==> config.mk <==
export PLATFORM = ihp-sg13g2
export DESIGN_NAME = led_pattern_engine
export DESIGN_NICKNAME = d
export VERILOG_FILES = /design/src/rtl/led_pattern_engine.sv
export SDC_FILE = /design/constraint.sdc
export NUM_CORES = 1
export LEC_CHECK = 0
export ABC_CLOCK_PERIOD_IN_PS = 3000
export BUFFER_PORTS_ARGS = -buffer_cell sg13g2_buf_1
export CORE_ASPECT_RATIO = 0.6
export CORE_MARGIN = 25
export CORE_UTILIZATION = 54
export DETAILED_ROUTE_END_ITERATION = 8
export HOLD_SLACK_MARGIN = 0.1
export PLACE_DENSITY = 0.85
export SKIP_CTS_REPAIR_TIMING = 1
export SLEW_MARGIN = 30
export SYNTH_ARGS = -nofsm -noshare
export SYNTH_HDL_FRONTEND = slang
export SYNTH_SLANG_ARGS = --single-unit
==> constraint.sdc <==
create_clock -name clk -period 3 [get_ports clk]
set_input_delay 0.15 -clock clk [delete_from_list [all_inputs] [get_ports clk]]
set_output_delay 0.15 -clock clk [all_outputs]
set_load 0.03 [all_outputs]
==> src/rtl/led_pattern_engine.sv <==
// LED pattern engine: programmable prescaler driving rotate-left, rotate-right,
// bounce and binary-count patterns, with seed load and run/pause control.
module led_pattern_engine #(
  parameter int WIDTH = 16,
  parameter int DIV_W = 24,
  parameter int SPD_W = 5
) (
  input  logic             clk,
  input  logic             rst,
  input  logic             en_i,
  input  logic [1:0]       mode_i,
  input  logic [SPD_W-1:0] speed_i,
  input  logic             load_i,
  input  logic [WIDTH-1:0] seed_i,
  output logic [WIDTH-1:0] led_o,
  output logic             step_o
);

  localparam logic [1:0] MODE_ROTL  = 2'b00;
  localparam logic [1:0] MODE_ROTR  = 2'b01;
  localparam logic [1:0] MODE_BNCE  = 2'b10;
  localparam logic [1:0] MODE_COUNT = 2'b11;

  localparam logic DIR_LEFT  = 1'b0;
  localparam logic DIR_RIGHT = 1'b1;

  // Terminal count 2^min(s,DIV_W)-1 as a mask of the low s bits; speeds at or
  // beyond DIV_W saturate to all ones, which gives the clamp for free.
  function automatic logic [DIV_W-1:0] term_mask(input logic [SPD_W-1:0] spd);
    logic [DIV_W-1:0] m;
    m = '0;
    for (int i = 0; i < DIV_W; i++) begin
      m[i] = (i < int'(spd)) ? 1'b1 : 1'b0;
    end
    return m;
  endfunction

  logic [WIDTH-1:0] led_q, led_d;
  logic [DIV_W-1:0] div_q, div_d;
  logic             dir_q, dir_d;
  logic             step_q, step_d;
  logic             hit_s;
  logic [WIDTH-1:0] pat_s;
  logic             pat_dir_s;

  // ">=" rather than "==" so lowering the speed mid-period steps at once.
  assign hit_s = en_i && (div_q >= term_mask(speed_i));

  // Pattern value and bounce direction that a step would produce this cycle.
  always_comb begin
    pat_s     = led_q;
    pat_dir_s = dir_q;
    case (mode_i)
      MODE_ROTL:  pat_s = {led_q[WIDTH-2:0], led_q[WIDTH-1]};
      MODE_ROTR:  pat_s = {led_q[0], led_q[WIDTH-1:1]};
      MODE_BNCE: begin
        // Turn around on the step that would push the lit bit off the end,
        // so the end position is shown once and never repeated.
        if (dir_q == DIR_LEFT) begin
          if (led_q[WIDTH-1]) begin
            pat_dir_s = DIR_RIGHT;
            pat_s     = {1'b0, led_q[WIDTH-1:1]};
          end else begin
            pat_s     = {led_q[WIDTH-2:0], 1'b0};
          end
        end else begin
          if (led_q[0]) begin
            pat_dir_s = DIR_LEFT;
            pat_s     = {led_q[WIDTH-2:0], 1'b0};
          end else begin
            pat_s     = {1'b0, led_q[WIDTH-1:1]};
          end
        end
      end
      MODE_COUNT: pat_s = led_q + WIDTH'(1);
      default:    pat_s = led_q;
    endcase
  end

  // Next-state selection: seed load beats a step, pause freezes everything.
  always_comb begin
    led_d  = led_q;
    div_d  = div_q;
    dir_d  = dir_q;
    step_d = 1'b0;
    if (load_i) begin
      led_d  = seed_i;
      div_d  = '0;
      dir_d  = DIR_LEFT;
      step_d = 1'b0;
    end else if (hit_s) begin
      led_d  = pat_s;
      dir_d  = pat_dir_s;
      div_d  = '0;
      step_d = 1'b1;
    end else if (en_i) begin
      div_d  = div_q + DIV_W'(1);
    end else begin
      div_d  = div_q;
    end
  end

  // State registers; reset lights only the LSB and clears the prescaler.
  always_ff @(posedge clk or posedge rst) begin
    if (rst) begin
      led_q  <= WIDTH'(1);
      div_q  <= '0;
      dir_q  <= DIR_LEFT;
      step_q <= 1'b0;
    end else begin
      led_q  <= led_d;
      div_q  <= div_d;
      dir_q  <= dir_d;
      step_q <= step_d;
    end
  end

  assign led_o  = led_q;
  assign step_o = step_q;

endmodule

==> ihp-sg13g2_excerpts/config.mk <==
# Excerpt of ihp-sg13g2/config.mk
# The design's config.mk overrides what is set with ?=.
export DONT_USE_CELLS += \
sg13g2_lgcp_1 \
sg13g2_sighold \
sg13g2_slgcp_1 \
sg13g2_dfrbp_2
export CORE_MARGIN ?= 17.5
export PLACE_DENSITY ?= 0.65
export MIN_ROUTING_LAYER    ?= Metal2
export MAX_ROUTING_LAYER    ?= Metal5
==> ihp-sg13g2_excerpts/tech.lef <==
# Excerpt of ihp-sg13g2/lef/sg13g2_tech.lef
LAYER Metal2
  TYPE ROUTING ;
  DIRECTION VERTICAL ;
  PITCH 0.48 ;
  WIDTH 0.20 ;
END Metal2
LAYER Metal3
  TYPE ROUTING ;
  DIRECTION HORIZONTAL ;
  PITCH 0.42 ;
  WIDTH 0.20 ;
END Metal3
LAYER Metal4
  TYPE ROUTING ;
  DIRECTION VERTICAL ;
  PITCH 0.48 ;
  WIDTH 0.20 ;
END Metal4
LAYER Metal5
  TYPE ROUTING ;
  DIRECTION HORIZONTAL ;
  PITCH 0.42 ;
  WIDTH 0.20 ;
END Metal5
# Excerpt of ihp-sg13g2/lef/sg13g2_stdcell.lef
SITE CoreSite
  CLASS CORE ;
  SIZE 0.48 BY 3.78 ;
END CoreSite
==> ihp-sg13g2_excerpts/setRC.tcl <==
# Excerpt of ihp-sg13g2/setRC.tcl
# kohm/um and pF/um, for estimates until the routed wires are extracted.
set_layer_rc -layer Metal2 -resistance 2.53519E-03 -capacitance 1.69121E-04
set_layer_rc -layer Metal3 -resistance 1.54329E-03 -capacitance 1.82832E-04
set_layer_rc -layer Metal4 -resistance 6.31424E-04 -capacitance 1.66454E-04
set_layer_rc -layer Metal5 -resistance 6.84051E-04 -capacitance 8.57431E-05
set_wire_rc -signal -resistance 2.07259E-03 -capacitance 1.73072E-04
set_wire_rc -clock -resistance 2.48603E-03 -capacitance 1.44812E-04
==> ihp-sg13g2_excerpts/cells.lib <==
/* Excerpt of the cell library that the flow read, with its values unchanged. It holds, for a
   selection of cell families, the type with the most instances after synthesis. It also covers part
   of the worst setup path after synthesis. Delay tables are given for some arcs of that path. Where
   several tables fit an arc's edges, the slowest sets its delay; tables that set no delay on this
   path are left out. Further tables are examples, with their first few index points only.
   Everything else is left out. */
/* ihp-sg13g2/lib/sg13g2_stdcell_typ_1p20V_25C.lib */
library (sg13g2_stdcell_typ_1p20V_25C) {
  delay_model : table_lookup;
  capacitive_load_unit (1,pf);
  leakage_power_unit : "1pW";
  time_unit : "1ns";
  voltage_unit : "1V";
  input_threshold_pct_fall : 50;
  input_threshold_pct_rise : 50;
  nom_temperature : 25;
  nom_voltage : 1.2;
  output_threshold_pct_fall : 50;
  output_threshold_pct_rise : 50;
  slew_lower_threshold_pct_fall : 20;
  slew_lower_threshold_pct_rise : 20;
  slew_upper_threshold_pct_fall : 80;
  slew_upper_threshold_pct_rise : 80;
  operating_conditions (sg13g2_stdcell_typ_1p20V_25C) {
    process : 1;
    temperature : 25;
    voltage : 1.2;
  }
  lu_table_template (TIMING_DELAY_7x7ds1) {
    variable_1 : input_net_transition;
    variable_2 : total_output_net_capacitance;
  }
  power_lut_template (passive_POWER_7x1ds1) {
    variable_1 : input_transition_time;
  }
  cell (sg13g2_and3_1) {
    area : 12.7008;
    pin (X) {
      direction : "output";
      function : "(A*B*C)";
      max_capacitance : 0.3;
      timing () {
        related_pin : "C";
        timing_sense : positive_unate;
        timing_type : combinational;
        cell_rise (TIMING_DELAY_7x7ds1) {
          index_1 ("0.0186, 0.0966, 0.174, 0.3294, 0.6408, 1.263, 2.5074");
          index_2 ("0.001, 0.0234, 0.039, 0.0648, 0.108, 0.18, 0.3");
          values ( \
            "0.102966, 0.178324, 0.22243, 0.294124, 0.413739, 0.612853, 0.944214", \
            "0.132, 0.208011, 0.252019, 0.323793, 0.443281, 0.642261, 0.973695", \
            "0.152779, 0.230248, 0.274508, 0.346346, 0.466001, 0.665074, 0.997022", \
            "0.18448, 0.264937, 0.309197, 0.381143, 0.500783, 0.699853, 1.03113", \
            "0.230182, 0.31692, 0.361601, 0.433694, 0.553215, 0.752401, 1.08406", \
            "0.288852, 0.39, 0.4359, 0.508476, 0.62829, 0.827051, 1.15799", \
            "0.366046, 0.489932, 0.541633, 0.617824, 0.73948, 0.938305, 1.27002" \
          );
        }
      }
    }
    pin (A) {
      direction : "input";
      capacitance : 0.00253572;
    }
    pin (B) {
      direction : "input";
      capacitance : 0.00251441;
    }
    pin (C) {
      direction : "input";
      capacitance : 0.00252248;
    }
  }
  cell (sg13g2_dfrbpq_1) {
    area : 48.9888;
    cell_leakage_power : 510.516;
    pin (Q) {
      direction : "output";
      function : "IQ";
      max_capacitance : 0.3;
    }
    pin (CLK) {
      direction : "input";
      capacitance : 0.00276968;
      internal_power () {
        rise_power (passive_POWER_7x1ds1) {
          index_1 ("0.0186, 0.0966");
          values ( \
            "0.0110468, 0.0106605" \
          );
        }
      }
    }
    pin (D) {
      direction : "input";
      capacitance : 0.00141962;
    }
    pin (RESET_B) {
      direction : "input";
      capacitance : 0.00508666;
    }
    ff (IQ,IQN) {
      clear : "RESET_B'";
      clocked_on : "CLK";
      next_state : "D";
    }
  }
  cell (sg13g2_inv_1) {
    area : 5.4432;
    cell_leakage_power : 63.0032;
    pin (Y) {
      direction : "output";
      function : "!(A)";
      max_capacitance : 0.3;
    }
    pin (A) {
      direction : "input";
      capacitance : 0.00286745;
    }
  }
  cell (sg13g2_nand2_1) {
    area : 7.2576;
    cell_leakage_power : 81.2456;
    pin (Y) {
      direction : "output";
      function : "!(A*B)";
      max_capacitance : 0.3;
    }
    pin (A) {
      direction : "input";
      capacitance : 0.00288593;
    }
    pin (B) {
      direction : "input";
      capacitance : 0.00297812;
    }
  }
  cell (sg13g2_nor2_1) {
    area : 7.2576;
    cell_leakage_power : 82.9235;
    pin (Y) {
      direction : "output";
      function : "!(A+B)";
      max_capacitance : 0.3;
    }
    pin (A) {
      direction : "input";
      capacitance : 0.00304068;
    }
    pin (B) {
      direction : "input";
      capacitance : 0.00291906;
    }
  }
  cell (sg13g2_nor3_2) {
    area : 16.3296;
    pin (Y) {
      direction : "output";
      function : "!(A+B+C)";
      max_capacitance : 0.6;
      timing () {
        related_pin : "B";
        timing_sense : negative_unate;
        timing_type : combinational;
        cell_rise (TIMING_DELAY_7x7ds1) {
          index_1 ("0.0186, 0.0966, 0.174, 0.3294, 0.6408, 1.263, 2.5074");
          index_2 ("0.001, 0.0468, 0.078, 0.1296, 0.216, 0.36, 0.6");
          values ( \
            "0.0646975, 0.269395, 0.406645, 0.633352, 1.01275, 1.64505, 2.69874", \
            "0.0892436, 0.298488, 0.43628, 0.663492, 1.04352, 1.67575, 2.72967", \
            "0.103805, 0.324675, 0.46273, 0.689967, 1.07028, 1.70316, 2.75697", \
            "0.121817, 0.374676, 0.516109, 0.744561, 1.12484, 1.75806, 2.81241", \
            "0.144463, 0.459076, 0.61494, 0.853322, 1.23753, 1.87139, 2.92623", \
            "0.178861, 0.584793, 0.771326, 1.04058, 1.44919, 2.09473, 3.1501", \
            "0.233236, 0.762208, 1.00207, 1.33103, 1.8054, 2.50736, 3.5984" \
          );
        }
      }
    }
    pin (A) {
      direction : "input";
      capacitance : 0.00575969;
    }
    pin (B) {
      direction : "input";
      capacitance : 0.0057518;
    }
    pin (C) {
      direction : "input";
      capacitance : 0.00557185;
    }
  }
  cell (sg13g2_o21ai_1) {
    area : 9.072;
    cell_leakage_power : 126.64;
    pin (Y) {
      direction : "output";
      function : "!((A1+A2)*B1)";
      max_capacitance : 0.3;
    }
    pin (A1) {
      direction : "input";
      capacitance : 0.00337155;
    }
    pin (A2) {
      direction : "input";
      capacitance : 0.0033406;
    }
    pin (B1) {
      direction : "input";
      capacitance : 0.00320963;
    }
  }
  cell (sg13g2_xnor2_1) {
    area : 14.5152;
    pin (Y) {
      direction : "output";
      function : "!(A^B)";
      max_capacitance : 0.3;
      timing () {
        related_pin : "B";
        timing_sense : positive_unate;
        timing_type : combinational;
        when : "A";
        cell_rise (TIMING_DELAY_7x7ds1) {
          index_1 ("0.0186, 0.0966, 0.174, 0.3294, 0.6408, 1.263, 2.5074");
          index_2 ("0.001, 0.0234, 0.039, 0.0648, 0.108, 0.18, 0.3");
          values ( \
            "0.0680719, 0.134896, 0.177704, 0.248856, 0.36832, 0.567506, 0.899342", \
            "0.100331, 0.168662, 0.211868, 0.283028, 0.402285, 0.601294, 0.933372", \
            "0.121679, 0.190904, 0.234317, 0.305513, 0.424818, 0.623668, 0.955764", \
            "0.151833, 0.223555, 0.266759, 0.337825, 0.457747, 0.656362, 0.988317", \
            "0.193827, 0.272249, 0.315637, 0.386263, 0.505466, 0.704191, 1.03646", \
            "0.248798, 0.339586, 0.384086, 0.45566, 0.573466, 0.77121, 1.1025", \
            "0.320612, 0.432492, 0.480335, 0.552726, 0.672576, 0.87284, 1.20327" \
          );
        }
      }
    }
    pin (A) {
      direction : "input";
      capacitance : 0.00562179;
    }
    pin (B) {
      direction : "input";
      capacitance : 0.00508831;
    }
  }
}
* The excerpt's cells in the synthesized netlist
** Instances and area
- nor2_1 :: number 53, total area 384.7 µm²
- dfrbpq_1 :: number 42, total area 2057.5 µm²
- nand2_1 :: number 35, total area 254.0 µm²
- o21ai_1 :: number 30, total area 272.2 µm²
- inv_1 :: number 25, total area 136.1 µm²
- xnor2_1 :: number 19, total area 275.8 µm²
- and3_1 :: number 5, total area 63.5 µm²
- nor3_2 :: number 1, total area 16.3 µm²
- other types (25) :: number 213, total area 2412.7 µm²
- all cells :: number 423, total area 5872.7 µm²

* Cell delays on the worst setup path before layout
No wires, ideal clock.
** Start of the path
- Kind :: register -> register
- Launch clock arrival :: 0.0000 ns
** Arcs
- dfrbpq_1 :: arc CLK to Q, edge in and out rise to rise, input slew 0.0000 ns, fanout 5, load 0.0182 pF, cell delay 0.1973 ns
- nand4_1 :: arc C to Y, edge in and out rise to fall, input slew 0.0831 ns, fanout 3, load 0.0121 pF, cell delay 0.1903 ns
- nor3_2 :: arc B to Y, edge in and out fall to rise, input slew 0.1703 ns, fanout 5, load 0.0168 pF, cell delay 0.1790 ns
- and3_1 :: arc B to X, edge in and out rise to rise, input slew 0.1523 ns, fanout 1, load 0.0027 pF, cell delay 0.1519 ns
- buf_2 :: arc A to X, edge in and out rise to rise, input slew 0.0334 ns, fanout 4, load 0.0139 pF, cell delay 0.0829 ns
- and4_2 :: arc D to X, edge in and out rise to rise, input slew 0.0405 ns, fanout 3, load 0.0108 pF, cell delay 0.1972 ns
- and3_1 :: arc C to X, edge in and out rise to rise, input slew 0.0575 ns, fanout 1, load 0.0027 pF, cell delay 0.1231 ns
- buf_2 :: arc A to X, edge in and out rise to rise, input slew 0.0316 ns, fanout 4, load 0.0139 pF, cell delay 0.0821 ns
- and4_1 :: arc D to X, edge in and out rise to rise, input slew 0.0404 ns, fanout 2, load 0.0082 pF, cell delay 0.1742 ns
- xnor2_1 :: arc B to Y, edge in and out rise to rise, input slew 0.0592 ns, fanout 1, load 0.0030 pF, cell delay 0.0909 ns
- nor2_1 :: arc B to Y, edge in and out rise to fall, input slew 0.0616 ns, fanout 1, load 0.0014 pF, cell delay 0.0349 ns
** At the end point
- Arrival :: 1.5038 ns
- Required time :: 2.8803 ns
- Path slack :: 1.3765 ns

==> out/metrics.csv <==
stage,metric,value,unit
worst_setup_path,Crit-path slowest cell,dfrbpq_1,
global_routing,pin count of the biggest net entering global routing,9,
layout,Filler cells,508,
worst_setup_path,reg2reg start,div_q[19],
die,DIE AREA,0.0241,sq mm
layout,area of the multi-input gates,0.00333,sq mm
clock_network,Clock transition at path regs,50,ps
global_routing,GRT Util Overall,0.0681,
placement,# placed instances,456,
clock_network,Skew-Pair Late Insertion Delay,230,ps
power,maximum vdd drop,2.96,mV
worst_setup_path,cells along the critical path,nand2_1 > a221oi_1 > a22oi_1 > nor4_2 > nand3b_1 > a21oi_2 > buf_1 > buf_1 > mux2_1 > mux2_1,
clock_network,Num CTS Buffers,9,
detailed_routing,"antenna viol nets, final",0,
sta,Worst slew margin,0.866,
sta,Fin Setup TNS,0,ps
die,starting density of the core,0.580,
layout,Finished Layout Cells,487,
worst_setup_path,crit start category,flip-flop,
sta,Hold Fails Final Rpt,0,
logic_synthesis,synthesized instance count,423,
global_routing,grt ovf,0,
layout,share of cells above drive strength 1,0.0329,
worst_setup_path,Critical Path RT,3110,ps
worst_setup_path,CP max stage delay,270,ps
logic_synthesis,"Net Count, Synth",450,
layout,Sequential Area,0.00206,sq mm
worst_setup_path,FF-to-FF End,led_o[3],
detailed_routing,total routed wirelength,12.4,mm
worst_setup_path,Critical path destination,led_o[3],
clock_network,clock root buffer,buf_4,
logic_synthesis,top-count cell post-synth,nor2_1,
global_routing,initial antenna violation count,0,
layout,Layout area overhead,10.3,%
logic_synthesis,Mean Syn Cell Area,13.9,sq um
logic_synthesis,Netlist Area Pre-Place,0.00587,sq mm
detailed_routing,WL per Instance,25.5,um
global_routing,vias in the first global route,3123,
sta,Max Slew Vio Count,0,
layout,Finished Core Util,0.640,
die,Die X,185,um
logic_synthesis,Synth area leaders,"dfrbpq_1, mux2_1, nor2_1",
worst_setup_path,reg2reg setup slack,940,ps
run_status,outcome,completed,
die,total I/O pin count,44,
worst_setup_path,reg2reg path depth,10,
power,power density cells,195,mW/mm^2
sta,Peak Freq,486,MHz
logic_synthesis,"Seq/Total Area, Yosys",0.350,
detailed_routing,drt pass-1 iters,4,
clock_network,maximum clock path buffer count,2,
logic_synthesis,Synth top area share,0.350,
placement,GP Congestion,0.504,
sta,# setup viols final,0,
global_routing,global-route wire length before repair,19.4,mm
worst_setup_path,critical path startpoint,div_q[19],
sta,worst-margin pin slew,337,ps
worst_setup_path,Setup crit end kind,flip-flop,
layout,nets,510,
logic_synthesis,post-synth cell types,33,
die,FP Rows,20,
detailed_routing,Vias/cell,6.53,
min_path,Hold WC Path Type,in -> async,
power,leak pwr,263,nW
clock_network,H-tree depth,3,
sta,RSZ-0062 raised after global routing,false,
worst_setup_path,Arrival @ worst endpoint,2170,ps
detailed_routing,drc violations,0,
placement,Detail Placement HPWL,9.53,mm
sta,pins over their fanout limit,0,
job,# Max-Cap Violations,0,
worst_setup_path,Crit Path Category,reg -> reg,
logic_synthesis,yosys warns,1,
detailed_routing,1st-iter DRT viols,281,
die,Die Y,131,um
worst_setup_path,Critical Path Fanout Max,7,
logic_synthesis,Yosys reg bits,42,
die,# Taps,0,
logic_synthesis,most instantiated cells after synthesis,"nor2_1, dfrbpq_1, nand2_1, o21ai_1, inv_1",
clock_network,TritonCTS clock tree,built,
detailed_routing,Vias,3181,
clock_network,Clock Sinks,42,
placement,PortBufs,43,
sta,final worst-path cycle share,0.686,
die,total core area,0.0101,sq mm
logic_synthesis,Post-synth top flop,dfrbpq_1,
logic_synthesis,"area leader, netlist",dfrbpq_1,
sta,Setup Skew,12.4,ps
layout,antenna diode count,0,
sta,Final min period,2060,ps
==> per-stage QoR <==
step	hold slack, ps	worst slack (ps)	instance area (sq um)	power (mW)
2_1_floorplan	249	1380	5870	0.949
3_5_place_dp	320	802	6050	1.00
6_report	206	943	6480	1.26
5_1_grt	192	806	6480	1.31
4_1_cts	57.6	1010	6210	1.25
3_3_place_gp	323	940	6050	0.993
==> registers in the layout, indices dropped and copies added, names as in the netlist <==
register / count
div_q: 24
led_o: 16
dir_q: 1
step_o: 1
==> layer usage <==
layer   share of wire  routed length [um]  global-route usage  vias up
Metal2           0.49                6120               0.157     1453
Metal4          0.034                 422                   0        0
Metal5              0                   0                   0        -
Metal3           0.47                5870               0.119      113
Metal1              -                   -                   -     1615
==> critical path, delay by kind of cell (launching register included) <==
family	cells	cell delay (ps)
AND/OR/NAND/NOR	3	450
AO/OA/AOI/OAI	3	450
buffers and inverters	2	440
multiplexers	2	340
flip-flops	1	270
==> area by class of cell <==
cell class / instances / area share
multi-input combinational: 316 / 0.514
inverter: 25 / 0.0210
clock buffer: 9 / 0.0202
clock inverter: 6 / 0.00504
sequential: 42 / 0.318
timing repair buffer: 89 / 0.122
==> how the worst min path moves through the flow <==
stage	from	endpoint	slack, ps
6_report	rst	step_o	210
5_1_grt	rst	step_o	190
4_1_cts	seed_i[6]	led_o[6]	60
3_5_place_dp	seed_i[6]	led_o[6]	320
3_3_place_gp	div_q[23]	div_q[23]	320
2_1_floorplan	seed_i[6]	led_o[6]	250
==> placed cells by master (no fill, tap or decap), types with 2 or more instances in the layout <==
cell           count
buf_1             73
nor2_1            53
dfrbpq_1          42
nand2_1           35
inv_1             31
o21ai_1           30
a21oi_1           24
mux2_1            24
xnor2_1           19
nand3_1           18
a221oi_1          16
dlygate4sd3_1     16
a22oi_1           13
nor3_1            12
nand4_1            9
xor2_1             9
buf_4              9
or2_1              8
nor2b_1            8
and2_1             7
a21o_1             6
and3_1             5
nand2b_1           4
nand3b_1           3
nor2_2             2
nor4_2             2
and4_1             2
nor4_1             2
==> power by group <==
group	internal [mW]	switching, mW
Combinational	0.0813	0.120
Clock	0.116	0.137
Sequential	0.779	0.0263
Total	0.976	0.284
==> kinds of logic (layout without fill, tap and decap cells) <==
kind of cell / count (synthesis) / after routing / share of synthesized area
flip-flops: 42 / 42 / 0.350
AND/OR/NAND/NOR: 174 / 174 / 0.261
buffers and inverters: 65 / 129 / 0.0831
multiplexers: 24 / 24 / 0.0741
XOR/XNOR: 28 / 28 / 0.0692
AO/OA/AOI/OAI: 90 / 90 / 0.162
Power figures use the tool's default switching activity.
